$ cat config.mk
export PLATFORM = ihp-sg13g2
export DESIGN_NAME = y86_writeback_regfile
export DESIGN_NICKNAME = d
export VERILOG_FILES = /design/src/rtl/y86_pkg.sv /design/src/rtl/y86_regfile.sv /design/src/rtl/y86_writeback_regfile.sv
export SDC_FILE = /design/constraint.sdc
export NUM_CORES = 2
export LEC_CHECK = 0
export BUFFER_PORTS_ARGS = -buffer_cell sg13g2_buf_2
export CORE_UTILIZATION = 60
export CTS_BUF_LIST = sg13g2_buf_8 sg13g2_buf_16
export DETAILED_ROUTE_END_ITERATION = 16
export PLACE_DENSITY_LB_ADDON = 0.25
export SKIP_CTS_REPAIR_TIMING = 1
export SYNTH_ARGS = -nofsm -noshare
export SYNTH_HDL_FRONTEND = slang
export SYNTH_SLANG_ARGS = --single-unit
$ cat constraint.sdc
create_clock -name clk -period 2.3 [get_ports clk]
set_clock_uncertainty 0.15 [all_clocks]
set_input_delay 0.115 -clock clk [delete_from_list [all_inputs] [get_ports clk]]
set_output_delay 0.115 -clock clk [all_outputs]
set_load 0.02 [all_outputs]
$ cat src/rtl/y86_pkg.sv
// Shared Y86-64 encodings: instruction codes, special register IDs and
// architectural status values used by the write-back slice.
package y86_pkg;

    localparam logic [3:0] I_HALT   = 4'h0;
    localparam logic [3:0] I_NOP    = 4'h1;
    localparam logic [3:0] I_RRMOVQ = 4'h2;   // rrmovq / cmovXX
    localparam logic [3:0] I_IRMOVQ = 4'h3;
    localparam logic [3:0] I_RMMOVQ = 4'h4;
    localparam logic [3:0] I_MRMOVQ = 4'h5;
    localparam logic [3:0] I_OPQ    = 4'h6;
    localparam logic [3:0] I_JXX    = 4'h7;
    localparam logic [3:0] I_CALL   = 4'h8;
    localparam logic [3:0] I_RET    = 4'h9;
    localparam logic [3:0] I_PUSHQ  = 4'hA;
    localparam logic [3:0] I_POPQ   = 4'hB;

    localparam logic [3:0] RNONE = 4'hF;
    localparam logic [3:0] RSP   = 4'h4;

    typedef enum logic [2:0] {
        S_AOK = 3'd1,
        S_HLT = 3'd2,
        S_ADR = 3'd3,
        S_INS = 3'd4
    } stat_t;

endpackage

$ cat src/rtl/y86_regfile.sv
// Architectural register file: NREG x DW storage, two combinational read
// ports (RNONE reads as zero) and two synchronous write ports where the
// M port overrides the E port when both target the same register.
module y86_regfile
    import y86_pkg::*;
#(
    parameter int NREG = 15,
    parameter int DW   = 64
) (
    input  logic          clk,
    input  logic          rst,
    input  logic [3:0]    srcA,
    input  logic [3:0]    srcB,
    output logic [DW-1:0] valA,
    output logic [DW-1:0] valB,
    input  logic          weE,
    input  logic [3:0]    dstE,
    input  logic [DW-1:0] valE,
    input  logic          weM,
    input  logic [3:0]    dstM,
    input  logic [DW-1:0] valM
);

    logic [DW-1:0] regs [NREG];

    // Read ports: plain array lookup, RNONE yields zero, no write bypass.
    always_comb begin
        valA = {DW{1'b0}};
        valB = {DW{1'b0}};
        if (srcA != RNONE) begin
            valA = regs[srcA];
        end else begin
            valA = {DW{1'b0}};
        end
        if (srcB != RNONE) begin
            valB = regs[srcB];
        end else begin
            valB = {DW{1'b0}};
        end
    end

    // Storage update: reset clears everything; the M write is issued last so it wins a collision.
    always_ff @(posedge clk) begin
        if (rst) begin
            for (int i = 0; i < NREG; i++) begin
                regs[i] <= {DW{1'b0}};
            end
        end else begin
            if (weE && (dstE != RNONE)) begin
                regs[dstE] <= valE;
            end
            if (weM && (dstM != RNONE)) begin
                regs[dstM] <= valM;
            end
        end
    end

endmodule

$ cat src/rtl/y86_writeback_regfile.sv
// Write-back stage of the sequential Y86-64 datapath: destination selection,
// sticky architectural status, retired-instruction counter and the register
// file whose read ports feed Decode.
module y86_writeback_regfile
    import y86_pkg::*;
#(
    parameter int NREG = 15,
    parameter int DW   = 64,
    parameter int CW   = 64
) (
    input  logic          clk,
    input  logic          rst,
    input  logic          instr_valid,
    input  logic [3:0]    icode,
    input  logic [3:0]    ifun,
    input  logic [3:0]    rA,
    input  logic [3:0]    rB,
    input  logic          cnd,
    input  logic [DW-1:0] valE,
    input  logic [DW-1:0] valM,
    input  logic          imem_error,
    input  logic          dmem_error,
    input  logic [3:0]    srcA,
    input  logic [3:0]    srcB,
    output logic [DW-1:0] valA,
    output logic [DW-1:0] valB,
    output logic [2:0]    stat,
    output logic          halted,
    output logic [CW-1:0] retired
);

    stat_t         statR;
    stat_t         statNext;
    logic          haltedR;
    logic [CW-1:0] retiredR;
    logic [3:0]    dstE;
    logic [3:0]    dstM;
    logic          weE;
    logic          weM;
    logic          incRetire;
    logic [3:0]    ifunUnused;

    // ifun only distinguishes variants whose effect is already folded into cnd/valE.
    assign ifunUnused = ifun;

    // Destination register selection from the instruction fields.
    always_comb begin
        dstE = RNONE;
        dstM = RNONE;
        case (icode)
            I_RRMOVQ: begin
                dstE = cnd ? rB : RNONE;
                dstM = RNONE;
            end
            I_IRMOVQ, I_OPQ: begin
                dstE = rB;
                dstM = RNONE;
            end
            I_CALL, I_RET, I_PUSHQ: begin
                dstE = RSP;
                dstM = RNONE;
            end
            I_POPQ: begin
                dstE = RSP;
                dstM = rA;
            end
            I_MRMOVQ: begin
                dstE = RNONE;
                dstM = rA;
            end
            default: begin
                dstE = RNONE;
                dstM = RNONE;
            end
        endcase
    end

    // Commit decision: faults beat illegal opcodes beat halt; only AOK can advance.
    always_comb begin
        statNext  = statR;
        weE       = 1'b0;
        weM       = 1'b0;
        incRetire = 1'b0;
        if ((statR == S_AOK) && instr_valid) begin
            if (imem_error || dmem_error) begin
                statNext = S_ADR;
            end else if (icode > I_POPQ) begin
                statNext = S_INS;
            end else if (icode == I_HALT) begin
                statNext  = S_HLT;
                incRetire = 1'b1;
            end else begin
                statNext  = S_AOK;
                weE       = (dstE != RNONE);
                weM       = (dstM != RNONE);
                incRetire = 1'b1;
            end
        end else begin
            statNext = statR;
        end
    end

    // Status register and retired counter; counter wraps naturally.
    always_ff @(posedge clk) begin
        if (rst) begin
            statR    <= S_AOK;
            haltedR  <= 1'b0;
            retiredR <= {CW{1'b0}};
        end else begin
            statR   <= statNext;
            haltedR <= (statNext != S_AOK);
            if (incRetire) begin
                retiredR <= retiredR + {{(CW-1){1'b0}}, 1'b1};
            end else begin
                retiredR <= retiredR;
            end
        end
    end

    assign stat    = statR;
    assign halted  = haltedR;
    assign retired = retiredR;

    y86_regfile #(
        .NREG (NREG),
        .DW   (DW)
    ) u_regfile (
        .clk  (clk),
        .rst  (rst),
        .srcA (srcA),
        .srcB (srcB),
        .valA (valA),
        .valB (valB),
        .weE  (weE),
        .dstE (dstE),
        .valE (valE),
        .weM  (weM),
        .dstM (dstM),
        .valM (valM)
    );

endmodule

; ---- Word level (Yosys, flattened, before mapping)
; Memory sizes are Yosys's and may differ from the RTL's.
; Cells that the tools add are included.
[totals]
ff_bits = 68
ram_bits = 960
in_bits = 158
output_inout_bits = 196
word_cells = 64
n_memories = 1
[mem_list]
columns = memory, depth, width, rd, rd_clocked_by_memory_dff, wr, line_no
row1 = u_regfile.regs, 15, 64, 2, 0, 15, y86_regfile.sv:24  ; logic [DW-1:0] regs [NREG];
[op_classes]
add_sub_neg = 1
n_lt_le_gt_ge = 1
eq_ne = 14
n_mux = 34
reduce_logical = 10
[ops]
columns = op, n
row1 = 2-to-1 mux 64 bit, 4
row2 = OR reduction 64 bit, 2
row3 = adder 64 x 1 -> 64 bit (second input constant), 1
row4 = 2-to-1 mux 1 bit, 21
row5 = equality test 4 bit (second input constant), 4
row6 = 2-to-1 mux 4 bit, 4
row7 = != test 4 bit (second input constant), 4
row8 = one-hot mux 4 bit (3 select lines), 1
row9 = 2-to-1 mux 3 bit, 3
row10 = equality test 4 x 2 -> 1 bit (second input constant), 2
row11 = equality test 4 x 3 -> 1 bit (second input constant), 2
row12 = greater-than comparator 4 bit (second input constant), 1
row13 = zero test 4 bit, 1
row14 = OR reduction 2 bit, 2
row15 = OR reduction 4 bit, 1
row16 = equality test 3 x 1 -> 1 bit (second input constant), 1
row17 = logical AND 1 bit, 3
row18 = != test 3 x 1 -> 1 bit (second input constant), 1
row19 = 2-to-1 mux 2 bit, 1
row20 = logical OR 1 bit, 1

; ---- Logic depth before layout (Yosys ltp)
[depth]
depth_word = 14
ltp_mapped = 13
mapped_depth_nobuf = 6

; ---- Modules after synthesis
; From an unflattened synthesis, not the netlist that was laid out.
[unflattened]
hier_cells = 7058
hier_area_um2 = 128403.8
[by_module_without_submodules]
columns = module, n_inst, cells_per_inst, area_per_inst_um2, seq_area_each_um2
row1 = y86_regfile, 1, 6593, 120852.3, 47029.2
row2 = y86_writeback_regfile, 1, 465, 7551.5, 3331.2

; ---- Least setup slack after synthesis
; OpenSTA, ideal clock, no wires.
[synth_path]
path_type = reg2reg
startpoint = register statR[1], in the netlist stat[1]
endpoint = memory u_regfile.regs[6][10]
setup_time_ns = 0.122
arrival_time_ns = 1.418
t_required_ns = 2.028
slack_ns = 0.611
stages_incl_launch_ff = 13
n_path_buf = 6
period_less_slack_ns = 1.689
path_cell_list = dfrbpq_1 or4_1 buf_4 or2_1 buf_4 buf_8 or3_1 buf_4 nor2_2 or3_1 buf_8 buf_16 o21ai_1
[synth_rtl]
columns = item, line_no
row1 = from (decl), y86_writeback_regfile.sv:32  ; stat_t statR;
row2 = from (signal assigned), y86_writeback_regfile.sv:110  ; statR <= statNext;
row3 = to (decl), y86_regfile.sv:24

==> impl_results.md <==
- Area leader, netlist: dfrbpq_1
- Mean Syn Cell Area: 17.5 sq um
- FILL cells: 8,411
- Synth area leaders: dfrbpq_1 44%, mux4_1 12%, a22oi_1 9.5%, nand2_1 8.5%, mux2_1 4.3%
- Post-route design area: 136,000 sq um
- CTS tree: built
- ANT nets after route: 0
- Placed cell area: 125,000 sq um
- Commonest non-fill, non-tap cell in the layout: nand2_1
- Total Nets Final: 8,704
- Ant. Diodes: 0
- Peak per-stage delay on the critical path: 0.38 ns
- Net Sw Frac: 0.172
- Pins over their fanout limit: 1
- CP Data Required Time: 2.44 ns
- CP Buf/Inv Count: 6
- Clock-pin slew on the worst setup and hold paths: 0.03 ns
- Yosys cell types: 38
- Status: finished with violations
- Sequential power share: 0.544
- # IOs: 354
- Commonest non-fill, non-tap cells in the layout: 1,357 x nand2_1, 1,028 x dfrbpq_1, 1,028 x tiehi
- Net Switching: 7.66 mW
- Post-synthesis sequential area ratio: 0.436
- Final HPWL DP: 237,000 um
- Final setup vio count: 0
- Die Ht: 474 um
- Internal power: 37.0 mW
- Die area: 224,000 sq um
- Area share of the leading cell type in the synthesized netlist: 0.436
- Initial antenna violation count: 1
- IO buf count: 349
- DR vias: 58,700
- Starting DRT DRC Count: 5,237
- CP max stage cell: a22oi_1
- Arrival @ worst endpoint: 2.43 ns
- Delay-heaviest family, CP: buffers and inverters
- Cts bufs inserted: 178
- Total GRT Usage: 0.172
- # rows: 115
- Tapcell Cnt: 0
- Syn Inst Count: 6,603
- Maxcap violations: 0
- Worst-margin pin slew: 0.478 ns
- DRC: 0
- Synthesis warning total: 2
- Setup TNS: 0 ns
- Min-Delay Path Class: in -> reg
- Comb pwr share: 0.072
- CTS root buffer: buf_16
- Gr ovfl total: 0
- Clock share of power: 0.384
- Core area: 191,000 sq um
- Routed WL: 312,000 um
- DR pass1 iterations: 6
- PwrDens: 329 nW/um^2
- Crit path max fanout: 8
- Vias per cell: 6.87
- CP startpoint kind: primary input
- Clock sinks: 1,028
- Die X: 474 um
- Final period util: 0.994
- Vias in the first global route: 55,600
- Most frequent CP cell: buf_1
- Syn-to-layout area delta: 17.6%
- Slew Viols, Final: 0
- Global-route wire length before repair: 446,000 um
- Fraction of layout cells with a size suffix above 1: 0.101
- # H-tree levels: 5
- Maximum clock path buffer count: 4
- Pre-CTS setup slack: 0.0198 ns
- Relative slew slack: 0.809
- Initial Utilization: 0.606
- Kind of critical path: in -> reg
- Static Leak: 4310 nW
- Avg WL per Cell: 36.5 um
- Peak VDD IR: 0.00921 V
- Synth Cell Area: 115,000 sq um
- Total Power: 44.6 mW
- Crit end category: flop
- Largest net degree at the start of global routing: 17
- Failing checks: max-fanout violations
- Synth Register Bits: 1,028
- Main flop type after synthesis: dfrbpq_1
- Critical path cell sequence: dlygate4sd3_1 -> buf_2 -> buf_1 -> nor2b_1 -> a22oi_1 -> buf_1 -> nor4_2 -> a221oi_1 -> buf_2 -> buf_1 -> nand2_1 -> nand2_1
- RSZ-0062 raised after global routing: no
- Clock Latency Late Sink: 0.42 ns
- Fmax: 0.437 GHz
- Crit path time final: 2.29 ns
- Final Util: 0.713
- Final hold violation count: 0
- Final setup margin: 0.0139 ns
- Routability congestion estimate: 0.550
## layout make-up
cell class,count,area [sq um],area share
clock inverters,1,10.9,0.0000802
flip-flops and latches,1028,50400,0.371
repair buffers,1618,15400,0.113
clock buffers,179,8120,0.0598
inverters,351,1910,0.0141
tie cells,1028,7460,0.0549
multi-input cells,4341,52600,0.387
## cells in the mapped netlist, types with 5 or more instances
library cell	number
a21oi_1	221
a221oi_1	5
a22oi_1	1015
and2_1	9
and3_1	5
buf_1	456
buf_16	13
buf_2	105
buf_4	162
buf_8	146
dfrbpq_1	1028
inv_1	351
mux2_1	275
mux4_1	376
nand2_1	1357
nand2b_1	7
nand3_1	21
nand4_1	15
nor2_1	268
nor2_2	6
nor2b_1	79
nor3_1	31
nor3_2	11
nor4_1	7
nor4_2	15
o21ai_1	512
or2_1	10
or3_1	8
or4_1	15
xnor2_1	50
xor2_1	13
## sequential cells by signal (all words and copies together) (netlist names)
register / count
halted: 1
retired: 64
stat: 3
u_regfile.regs: 960
## metal layers
metal	global-route usage	wire length (um)
Metal5	0.00427	3250
Metal4	0.0145	27800
Metal3	0.281	139000
Metal2	0.399	142000
## worst paths after layout
check                       startpoint                     end  slack (ns)  cells after the start
hold reg to reg   u_regfile.regs[2][4]    u_regfile.regs[2][4]        0.14                      2
setup / recovery              icode[2]  u_regfile.regs[11][27]        0.01                     12
setup reg to reg               stat[1]   u_regfile.regs[12][4]        0.04                     10
hold / removal                   rB[0]   u_regfile.regs[0][32]        0.06                      5
## per-stage QoR
step	hold slack, ns	instances
after CTS	-0.347	8394
after global routing	0.00234	8546
after floorplan	0.119	7630
final	0.0641	8546
after detailed placement	0.135	8214
after global placement	0.129	8214
## tightest hold or removal path, cell delays in order
cell     delay [ns]
buf_2          0.09
nor4_2         0.10
buf_8          0.12
a22oi_1        0.09
nand2_1        0.06
## cell families (layout without fill, tap and decap cells)
logic type                after synthesis  after routing  synth area share
AOI/OAI and AO/OA                    1755           1755             0.154
muxes                                 651            651             0.167
and+or+nand+nor                      1872           1872             0.126
buffers and inverters                1233           2149             0.109
DFF                                  1028           1028             0.436
other                                   1           1028         0.0000629
xor gates and xnor gates               63             63           0.00792
## power groups by stage
stage                     clock (mW)  sequential (mW)  combinational (mW)
after detailed placement           0             24.5                2.93
after global placement             0             24.5                2.90
final                           17.1             24.3                3.19
after global routing            17.7             24.3                3.36
after floorplan                    0             24.5                2.10
after CTS                       17.1             24.3                2.95
No activity file was read; power rests on OpenSTA's default activity.
